### src/rtl/la_arbiter8.sv
// Round-robin grant for an 8:1 one-hot mux, held across multi-beat transfers; grant/active registered, fire combinational.
// A release (last beat, abandon or beat limit) re-arbitrates in the same cycle, so handover has no bubble.
module la_arbiter8 #(
  parameter PROP = "DEFAULT",
  parameter int MAXBEATS = 16
) (
  input  logic       clk_i,
  input  logic       reset_i,
  input  logic [7:0] req_i,
  input  logic [7:0] last_i,
  input  logic       ready_i,
  output logic [7:0] grant_o,
  output logic       active_o,
  output logic       fire_o
);

  localparam int CW = (MAXBEATS < 1) ? 1 : $clog2(MAXBEATS + 1);
  localparam logic [CW-1:0] CNT_LAST = (MAXBEATS < 1) ? '0 : CW'(MAXBEATS - 1);

  typedef enum logic {
    IDLE = 1'b0,
    BUSY = 1'b1
  } state_e;

  state_e        state_q, state_d;
  logic [7:0]    grant_q, grant_d;
  logic [2:0]    ptr_q, ptr_d;
  logic [CW-1:0] cnt_q, cnt_d;
  logic          active_q, active_d;

  logic [2:0]    g_idx;
  logic          g_req, g_last, fire, at_limit, rel;

  // First requester at or after p, wrapping modulo 8.
  function automatic logic [7:0] rr_pick(input logic [7:0] r, input logic [2:0] p);
    logic [7:0] w;
    logic       hit;
    logic [2:0] idx;
    w   = '0;
    hit = 1'b0;
    for (int k = 0; k < 8; k++) begin
      idx = p + 3'(k);
      if (!hit && r[idx]) begin
        w[idx] = 1'b1;
        hit    = 1'b1;
      end
    end
    return w;
  endfunction

  always_comb begin
    g_idx = '0;
    for (int i = 0; i < 8; i++) begin
      if (grant_q[i]) g_idx = 3'(i);
    end
  end

  assign g_req    = |(grant_q & req_i);
  assign g_last   = |(grant_q & last_i);
  assign fire     = g_req & ready_i;
  assign at_limit = (MAXBEATS != 0) && (cnt_q == CNT_LAST);
  // Dropping req on the granted line is an abandon even if ready is high that cycle.
  assign rel      = (state_q == BUSY) && ((fire && g_last) || !g_req || (fire && at_limit));

  always_comb begin
    state_d  = state_q;
    grant_d  = grant_q;
    ptr_d    = ptr_q;
    cnt_d    = cnt_q;
    case (state_q)
      IDLE: begin
        if (|req_i) begin
          grant_d = rr_pick(req_i, ptr_q);
          cnt_d   = '0;
          state_d = BUSY;
        end
      end
      BUSY: begin
        if (rel) begin
          ptr_d   = g_idx + 3'd1;
          grant_d = rr_pick(req_i & ~grant_q, g_idx + 3'd1);
          cnt_d   = '0;
          state_d = (|(req_i & ~grant_q)) ? BUSY : IDLE;
        end else if (fire && (MAXBEATS != 0)) begin
          cnt_d = cnt_q + CW'(1);
        end
      end
      default: begin
        state_d = IDLE;
        grant_d = '0;
        cnt_d   = '0;
      end
    endcase
    active_d = |grant_d;
  end

  always_ff @(posedge clk_i or posedge reset_i) begin
    if (reset_i) begin
      state_q  <= IDLE;
      grant_q  <= '0;
      ptr_q    <= '0;
      cnt_q    <= '0;
      active_q <= 1'b0;
    end else begin
      state_q  <= state_d;
      grant_q  <= grant_d;
      ptr_q    <= ptr_d;
      cnt_q    <= cnt_d;
      active_q <= active_d;
    end
  end

  assign grant_o  = grant_q;
  assign active_o = active_q;
  assign fire_o   = fire;

endmodule

### config.mk
export PLATFORM = ihp-sg13g2
export DESIGN_NAME = la_arbiter8
export DESIGN_NICKNAME = d
export VERILOG_FILES = /design/src/rtl/la_arbiter8.sv
export SDC_FILE = /design/constraint.sdc
export NUM_CORES = 1
export LEC_CHECK = 0
export BUFFER_PORTS_ARGS = -buffer_cell sg13g2_buf_2
export CAP_MARGIN = 20
export CORE_UTILIZATION = 59
export CTS_BUF_LIST = sg13g2_buf_4
export DETAILED_ROUTE_END_ITERATION = 12
export GPL_ROUTABILITY_DRIVEN = 0
export PLACE_DENSITY = 0.85
export SLEW_MARGIN = 40
export SYNTH_ARGS = -nofsm -noshare
export SYNTH_HDL_FRONTEND = slang
export SYNTH_SLANG_ARGS = --single-unit
### constraint.sdc
create_clock -name clk_i -period 1.95 [get_ports clk_i]
set_input_delay 0 -clock clk_i [delete_from_list [all_inputs] [get_ports clk_i]]
set_output_delay 0 -clock clk_i [all_outputs]
set_load 0.01 [all_outputs]
==> results of run 1 <==
## metrics by stage
step	power [mW]	hold slack, ns
2_1_floorplan	3.87	0.0926
3_3_place_gp	5.08	0.234
3_5_place_dp	5.23	0.231
4_1_cts	5.57	0.154
5_1_grt	6.36	0.188
6_report	5.96	0.157
## final cells by class
type / instances / area, µm² / share of cell area [%]
Clock buffer: 5 / 72.6 / 0.956
Sequential cell: 18 / 894 / 11.8
Clock inverter: 2 / 10.9 / 0.143
Multi-Input combinational cell: 457 / 4910 / 64.6
Inverter: 24 / 132 / 1.74
Timing Repair Buffer: 196 / 1570 / 20.7
## critical path: cells and delay by family (launching register included)
family                 cells  cell delay, ns
flip-flops                 1            0.22
AND/OR/NAND/NOR            6            0.82
AO/OA/AOI/OAI              4            0.59
buffers and inverters      3            0.33
## cell usage in the layout (no fill, tap or decap), types with 6 or more instances in the layout
cell type  instances
buf_2             45
mux2_1            16
and2_1            26
nand4_1           21
a21o_1            13
a21oi_2            6
inv_1             25
nand2b_1          20
buf_4              8
nor2b_1           13
and4_1             9
nand3b_1          10
a21oi_1           25
mux4_1             6
nand2_1           46
or2_1             11
o21ai_1           38
nand3_1           27
and3_1             8
dfrbpq_2           7
nor2_1            53
nor4_1            11
a22oi_1           27
dfrbpq_1          11
nor3_1            13
buf_1            145
a221oi_1          39
## how the worst max path moves through the flow
stage,startpoint,to,cells after the start
3_5_place_dp,grant_o[4]$_DFF_PP0_,active_o$_DFF_PP0_,11
3_3_place_gp,grant_o[3]$_DFF_PP0_,active_o$_DFF_PP0_,13
6_report,grant_o[6]$_DFF_PP0_,active_o$_DFF_PP0_,13
4_1_cts,grant_o[1]$_DFF_PP0_,active_o$_DFF_PP0_,13
2_1_floorplan,grant_o[6]$_DFF_PP0_,active_o$_DFF_PP0_,13
5_1_grt,grant_o[7]$_DFF_PP0_,active_o$_DFF_PP0_,13
## cell families (layout without fill, tap and decap cells)
group / Yosys count / count (layout) / share of synthesized area, %
xor gates and xnor gates: 2 / 2 / 0.453
AOI/OAI and AO/OA: 151 / 151 / 26.4
buffers and inverters: 89 / 227 / 10.7
muxes: 22 / 22 / 8.10
DFF: 18 / 18 / 13.8
and+or+nand+nor: 282 / 282 / 40.5
## power by group through the flow
stage,Clock [mW],Sequential (mW),Combinational [mW]
finish,0.190,0.848,4.92
CTS,0.191,0.830,4.55
global route,0.205,0.858,5.29
global placement,0,0.823,4.25
floorplan,0,0.771,3.10
detailed placement,0,0.831,4.40
## per-layer routing
| layer | track usage (%) | vias up | wire (µm) |
|---|---|---|---|
| Metal2 | 34.9 | 2375 | 8460 |
| Metal3 | 18.1 | 553 | 7760 |
| Metal1 | - | 2367 | - |
| Metal5 | 0 | - | 27 |
| Metal4 | 2.22 | 8 | 3150 |
## registers in the layout, indices dropped and copies added, names as in the netlist
register  count
cnt_q         5
state_q       1
active_o      1
grant_o       8
ptr_q         3
## timing repair
item,in CTS,in global routing
pin swaps,14,16
setup buffers,12,11
hold buffers,0,0
setup endpoints to repair,7,9
resized for setup,10,18
==> out/metrics.cfg, run 1 <==
[layout]
fin_nets=721
stdcell_area_um2=7590
n_antenna_cell=0
syn_to_final_growth_pct=18.5
layout.cells.non_filler=702
fillerInstances=543
final_core_util_pct=71.7
drive_above_1_share_pct=11.5

[yosys]
synth_top_area_share_pct=13.8
synth_cell_types=34
yosys_warnings=1
yosys.area.top_type=dfrbpq_1
synth_area_leaders=dfrbpq_1 (14%), a221oi_1 (8.8%), nor2_1 (6.1%)
syn_area_um2=6400
postSynthAreaPerCell_um2=11.4
yosysSeqAreaShare_pct=13.8
synth_commonest_cells=nor2_1 (54), nand2_1 (46), buf_1 (40)
yosysMostFrequentCell=nor2_1
netlist_instances=564
ys.flop_type=dfrbpq_1
syn_nets=583
ys_seq_elements=18

[power_and_ir_drop]
switching_share_pct=51.7
seqPwrFrac_pct=14.2
p_leak_nw=222
internal-power_mw=2.88
powerDensity_nw_per_um2=785
total_switching_power_mw=3.08
peakVddDrop_mv=11.1
pwr-share-clk_pct=3.2
combPwrFrac_pct=82.6

[timing]
worst_slew_pin_slew_ns=0.395
finalCriticalPeriod_ns=2.07
rsz0062_at_grt=true
slew_viol_final=0
fin_crit_sh_pct=106
skew_ns=0.00847
final-setup-viol-count=7
fin_ws_ns=-0.116
setup_tns_ns=-0.376
slew_headroom_pct=84.2
drv_fanout=0
clock.fmax_mhz=484
hold_viol=0

[grt]
antenna_found_initial=0
grt_pass1_vias=4705
track_usage_pct=13.2
grt_pass1_wl_um=30000
gr-total-overflow=0
grt_max_degree=9

[floorplanning]
die_w_um=139
initial_core_util_pct=60.5
die_height_um=139
rows=27
io_pins=29
core_area_um2=10600
tap_cells=0
design.die.area_um2=19400

[hold_path]
whs_endpoint=cnt_q[3]$_DFFE_PP0P_
min_path_type=input port to register
hp-start=ready_i
whs_path_depth=5

[clocking]
cts_buffers=5
cts_tree=built
cts_root_buffer=buf_4
cts_buffer_depth=2
cts_sinks=18
clock_latency_ns=0.19
htreeDepth=2
clk_pin_slew_ns=0.05

[worst_setup_path]
crit_fanout=8
r2r-end=active_o$_DFF_PP0_
critPathArrivalTime_ns=2.13
end_kind=register
crit_chain=buf_4 > buf_1 > nand2b_1 > nor2_1 > a21oi_1 > a21o_1 > and4_1 > buf_1 > and2_1 > a221oi_1 > nand4_1 > a221oi_1 > nand3_1
critPathLaunchType=register
cpMaxStageDelayCell=nand4_1
required_ns=2.01
rr_startpoint=grant_o[6]$_DFF_PP0_
cpPeakStageDelay_ns=0.23
rrSetupSlack_ns=-0.12
r2r_cells=13
path_class=register to register

[route]
drt_pass1_iterations=5
wl_per_cell_um=27.6
wl_um=19400
drc=0
dr.first_iter.drc_count=802
drtAntennaViolNets=0
vias=5303
avgViaCountPerCell=7.55

[outcome]
status=finished with violations
violations=setup timing

[flow_run]
max_cap_violations=0

[placement]
dp_hpwl_um=15600
io_buffers=28
pre_cts_ws_ns=-0.151
place_area_um2=7240
placedCellCount=672

Power figures use the tool's default switching activity.
==> run 2, diff against run 1 <==
Settings changed: CORE_UTILIZATION 59 to 30, PLACE_DENSITY 0.85 to 0.5.
==> out/metrics.cfg, run 2 (synthesis gave the netlist of run 1 again) <==
[outcome]
status=finished with violations
violations=setup timing

[layout]
n_antenna_cell=0
fillerInstances=1446
seqCellArea_um2=885
fin_nets=785
layout_common_cells=buf_1 (192), buf_2 (56), nor2_1 (54), nand2_1 (46), a221oi_1 (39)
multi_input_area_um2=4890
final_common_cell=buf_1
largest_reg_flops=8
syn_to_final_growth_pct=26.6
stdcell_area_um2=8110
drive_above_1_share_pct=11.2

[grt]
grt_pass1_vias=4944
track_usage_pct=8.79
grt_pass1_wl_um=33700
gr-total-overflow=0
antenna_found_initial=0
grt_max_degree=9

[route]
drc=0
wl_per_cell_um=28.4
avgViaCountPerCell=6.73
dr.first_iter.drc_count=402
wl_um=21800
drt_pass1_iterations=5
vias=5155
drtAntennaViolNets=0

[power_and_ir_drop]
internal-power_mw=3.12
combPwrFrac_pct=84.0
seqPwrFrac_pct=13.0
powerDensity_nw_per_um2=779
total_switching_power_mw=3.19
peakVddDrop_mv=7.76
p_leak_nw=815
pwr-share-clk_pct=3.0
switching_share_pct=50.6

[floorplanning]
design.die.area_um2=32800
die_w_um=181
die_height_um=181
rows=38
tap_cells=0
core_area_um2=20900
initial_core_util_pct=30.7
io_pins=29

[timing]
hold_viol=0
setup_tns_ns=-1.34
rsz0062_at_grt=true
fin_ws_ns=-0.206
clock.fmax_mhz=464
finalCriticalPeriod_ns=2.16
final-setup-viol-count=9
skew_ns=0.00348
worst_slew_pin_slew_ns=0.404
slew_viol_final=0
drv_fanout=0
fin_crit_sh_pct=111
slew_headroom_pct=83.9

[worst_setup_path]
critPathArrivalTime_ns=2.23
end_kind=register
required_ns=2.02
path_class=register to register
crit_fanout=7
critPathLaunchType=register

[placement]
dp_hpwl_um=18000
io_buffers=28
pre_cts_ws_ns=-0.307
place_area_um2=7790

[clocking]
clk_pin_slew_ns=0.04
cts_buffer_depth=2
htreeDepth=2
cts_tree=built
cts_buffers=5
clock_latency_ns=0.19
ctsHoldBuffers=0
cts_root_buffer=buf_4
cts_sinks=18

[flow_run]
max_cap_violations=0

[hold_path]
min_path_type=input port to register

==> run 2: changes by cell type in the layout (fill, tap and decap cells not counted), sizes merged <==
| cell | change |
|---|---|
| buf | +64 |
==> run 2: metal layers <==
layer / track usage, % / up-vias / share of wire (%) / routed length (µm)
Metal1: - / 2492 / - / -
Metal2: 22.4 / 2380 / 49 / 10800
Metal3: 13.3 / 277 / 43 / 9390
Metal4: 0.532 / 6 / 7.2 / 1580
Metal5: 0 / - / 0.17 / 37
==> run 2: path summary, 6_finish.rpt <==
kind / start / to / depth (start not counted) / slack (ns)
max: grant_o[2]$_DFF_PP0_ / grant_o[0]$_DFF_PP0_ / 14 / -0.21
min: ready_i / cnt_q[3]$_DFFE_PP0P_ / 5 / 0.15
max reg2reg: grant_o[2]$_DFF_PP0_ / grant_o[0]$_DFF_PP0_ / 14 / -0.21
min reg2reg: cnt_q[4]$_DFFE_PP0P_ / cnt_q[4]$_DFFE_PP0P_ / 1 / 0.29
max in group asynchronous: reset_i / ptr_q[2]$_DFFE_PP0P_ / 3 / 1.49
min in group asynchronous: reset_i / grant_o[2]$_DFF_PP0_ / 2 / 0.19
==> run 2: final cells by class <==
class	count	share of cell area (%)
Timing Repair Buffer	260	26.2
Sequential cell	18	10.9
Multi-Input combinational cell	457	60.3
Inverter	24	1.63
Clock buffer	5	0.895
Clock inverter	2	0.134
==> run 2: power by group through the flow <==
stage / logic (mW) / registers, mW / clock network (mW)
after floorplan: 3.10 / 0.771 / 0
after detailed placement: 4.93 / 0.821 / 0
after global placement: 4.92 / 0.821 / 0
final: 5.31 / 0.819 / 0.189
after CTS: 5.03 / 0.815 / 0.195
after global routing: 5.78 / 0.836 / 0.213
==> run 2: worst max-delay path: stages (launching register included) <==
cell      delay (ns)
dfrbpq_1        0.18
nand2b_2        0.15
a221oi_1        0.23
buf_8           0.14
nand3b_1        0.07
nand4_1         0.20
buf_2           0.15
a21o_1          0.14
nor4_2          0.17
buf_1           0.16
nand3_1         0.10
nand4_1         0.09
buf_1           0.08
buf_1           0.06
a21o_1          0.09
==> run 2: repair_timing <==
action	4_1_cts	5_1_grt
endpoints found under the setup margin	9	11
pin swaps	10	25
resized for setup	4	17
endpoints found under the hold margin	0	0
setup buffers	9	11
==> run 2: per-stage QoR <==
step	hold slack, ns	total power, mW	cells	utilization (%)
floorplan	0.0926	3.87	564	-
global placement	0.253	5.74	740	37.3
detailed placement	0.254	5.76	740	37.3
CTS	0.146	6.04	755	38.1
global route	0.183	6.83	766	38.8
finish	0.151	6.32	766	38.8
==> run 3, diff against run 2 <==
Settings changed: CAP_MARGIN 20 to 10, CELL_PAD_IN_SITES_DETAIL_PLACEMENT set to 0, CELL_PAD_IN_SITES_GLOBAL_PLACEMENT set to 1, CORE_UTILIZATION 30 to 44, PLACE_DENSITY 0.5 to 0.84.
==> out/metrics.cfg, run 3 (synthesis gave the netlist of run 1 again) <==
[worst_setup_path]
r2r_cells=14
required_ns=2.03
critPathLaunchType=register
critPathArrivalTime_ns=2.16
path_class=register to register
crit_fanout=8
end_kind=register

[route]
metal3RoutedLength_um=8850
highest_layer=Metal5
route.layer.metal2.wl_um=8760
wl_per_cell_um=28.1
dr.first_iter.drc_count=739
drc=0
vias=5321
drt_pass1_iterations=5
wl_metal4_um=2420
wl_um=20200
drtAntennaViolNets=0
avgViaCountPerCell=7.41

[grt]
grt_max_degree=9
grt_pass1_vias=4736
grt_pass1_wl_um=31100
track_usage_pct=11.0
antenna_found_initial=0
gr-total-overflow=0

[clocking]
clock_latency_ns=0.20
cts_root_buffer=buf_4
htreeDepth=2
cts_tree=built
cts_buffer_depth=2
cts_buffers=5
clk_pin_slew_ns=0.05
cts_sinks=18

[layout]
drive_above_1_share_pct=12.8
final_common_cell=buf_1
syn_to_final_growth_pct=21.0
fin_nets=737
largest_reg_flops=8
fillerInstances=822
stdcell_area_um2=7750
layout_common_cells=buf_1 (150), buf_2 (55), nor2_1 (54), nand2_1 (45), a221oi_1 (39)
final_core_util_pct=55.1
n_antenna_cell=0

[power_and_ir_drop]
powerDensity_nw_per_um2=792
peakVddDrop_mv=13.3
p_leak_nw=434

[timing]
fin_ws_ns=-0.125
finalCriticalPeriod_ns=2.08
drv_fanout=0
hold_viol=0
rsz0062_at_grt=true
slew_headroom_pct=86.7
clock.fmax_mhz=482
slew_viol_final=0
fin_crit_sh_pct=106
final-setup-viol-count=8
worst_slew_pin_slew_ns=0.334
skew_ns=0.0112

[placement]
io_buffers=28
dp_hpwl_um=16500
place_area_um2=7390

[floorplanning]
initial_core_util_pct=45.5
design.die.area_um2=24200
core_area_um2=14100
die_height_um=156
rows=31
die_w_um=156
io_pins=29
tap_cells=0

[flow_run]
max_cap_violations=0

[outcome]
status=finished with violations
violations=setup timing

[hold_path]
whs_path_depth=5
min_path_type=input port to register

run 3: cell types whose count changed in the layout (fill, tap and decap cells not counted), moves of 3 or more:
cell / before / now
a21oi_2: 3 / 6
a21oi_1: 28 / 25
and2_2: 1 / 4
buf_1: 192 / 150
and2_1: 26 / 23
buf_4: 12 / 7
run 3: per-layer routing:
layer	vias up	GRT usage, %
Metal1	2396	-
Metal2	2435	27.4
Metal3	473	17.4
Metal4	17	0.471
Metal5	-	0
run 3: path summary, 6_finish.rpt:
path | slack (ns) | to | from
worst min register to register | 0.31 | cnt_q[4]$_DFFE_PP0P_ | cnt_q[4]$_DFFE_PP0P_
worst max register to register | -0.13 | grant_o[2]$_DFF_PP0_ | grant_o[2]$_DFF_PP0_
worst min-delay path | 0.17 | cnt_q[3]$_DFFE_PP0P_ | ready_i
min in group asynchronous | 0.20 | state_q$_DFF_PP0_ | reset_i
max in group asynchronous | 1.46 | grant_o[4]$_DFF_PP0_ | reset_i
worst max-delay path | -0.13 | grant_o[2]$_DFF_PP0_ | grant_o[2]$_DFF_PP0_
run 3: through the flow:
stage               TNS [ns]  power, mW  hold WS, ns  cells  worst slack (ns)
floorplan                  0       3.87       0.0926    564           0.00180
global placement      -0.129       5.34        0.255    686           -0.0786
detailed placement    -0.379       5.42        0.261    686            -0.167
CTS                   -0.148       5.79        0.154    706           -0.0388
global route           -1.96       6.57        0.192    718            -0.256
finish                -0.813       6.14        0.168    718            -0.125
run 3: power breakdown:
| part | switching, mW | total (mW) | internal [mW] |
|---|---|---|---|
| clock network | 0.0974 | 0.195 | 0.0975 |
| registers | 0.130 | 0.844 | 0.714 |
| logic | 2.93 | 5.10 | 2.17 |
| total | 3.16 | 6.14 | 2.98 |
run 3: critical path: stages, from the launching register on:
cell and delay [ns]:
dfrbpq_2 0.20, nand2b_2 0.12, a221oi_1 0.18, buf_2 0.17, nand3b_1 0.09, nand4_1 0.14, buf_2 0.13, a221oi_1 0.19
buf_1 0.12, and4_2 0.21, buf_1 0.10, o21ai_1 0.06, nand4_1 0.07, buf_1 0.09, and2_1 0.09
run 3: layout make-up:
cell class	instances	area, µm²	share of cell area [%]
inverter	24	134	1.73
sequential	18	889	11.5
timing repair buffer	212	1730	22.4
clock inverter	2	10.9	0.140
multi-input combinational	457	4910	63.3
clock buffer	5	72.6	0.937
run 3: timing repair:
item                       4_1_cts  5_1_grt
pin swaps                       19       22
hold buffers                     0        0
setup endpoints to repair        7        9
resized for setup               17       10
setup buffers                   13       12
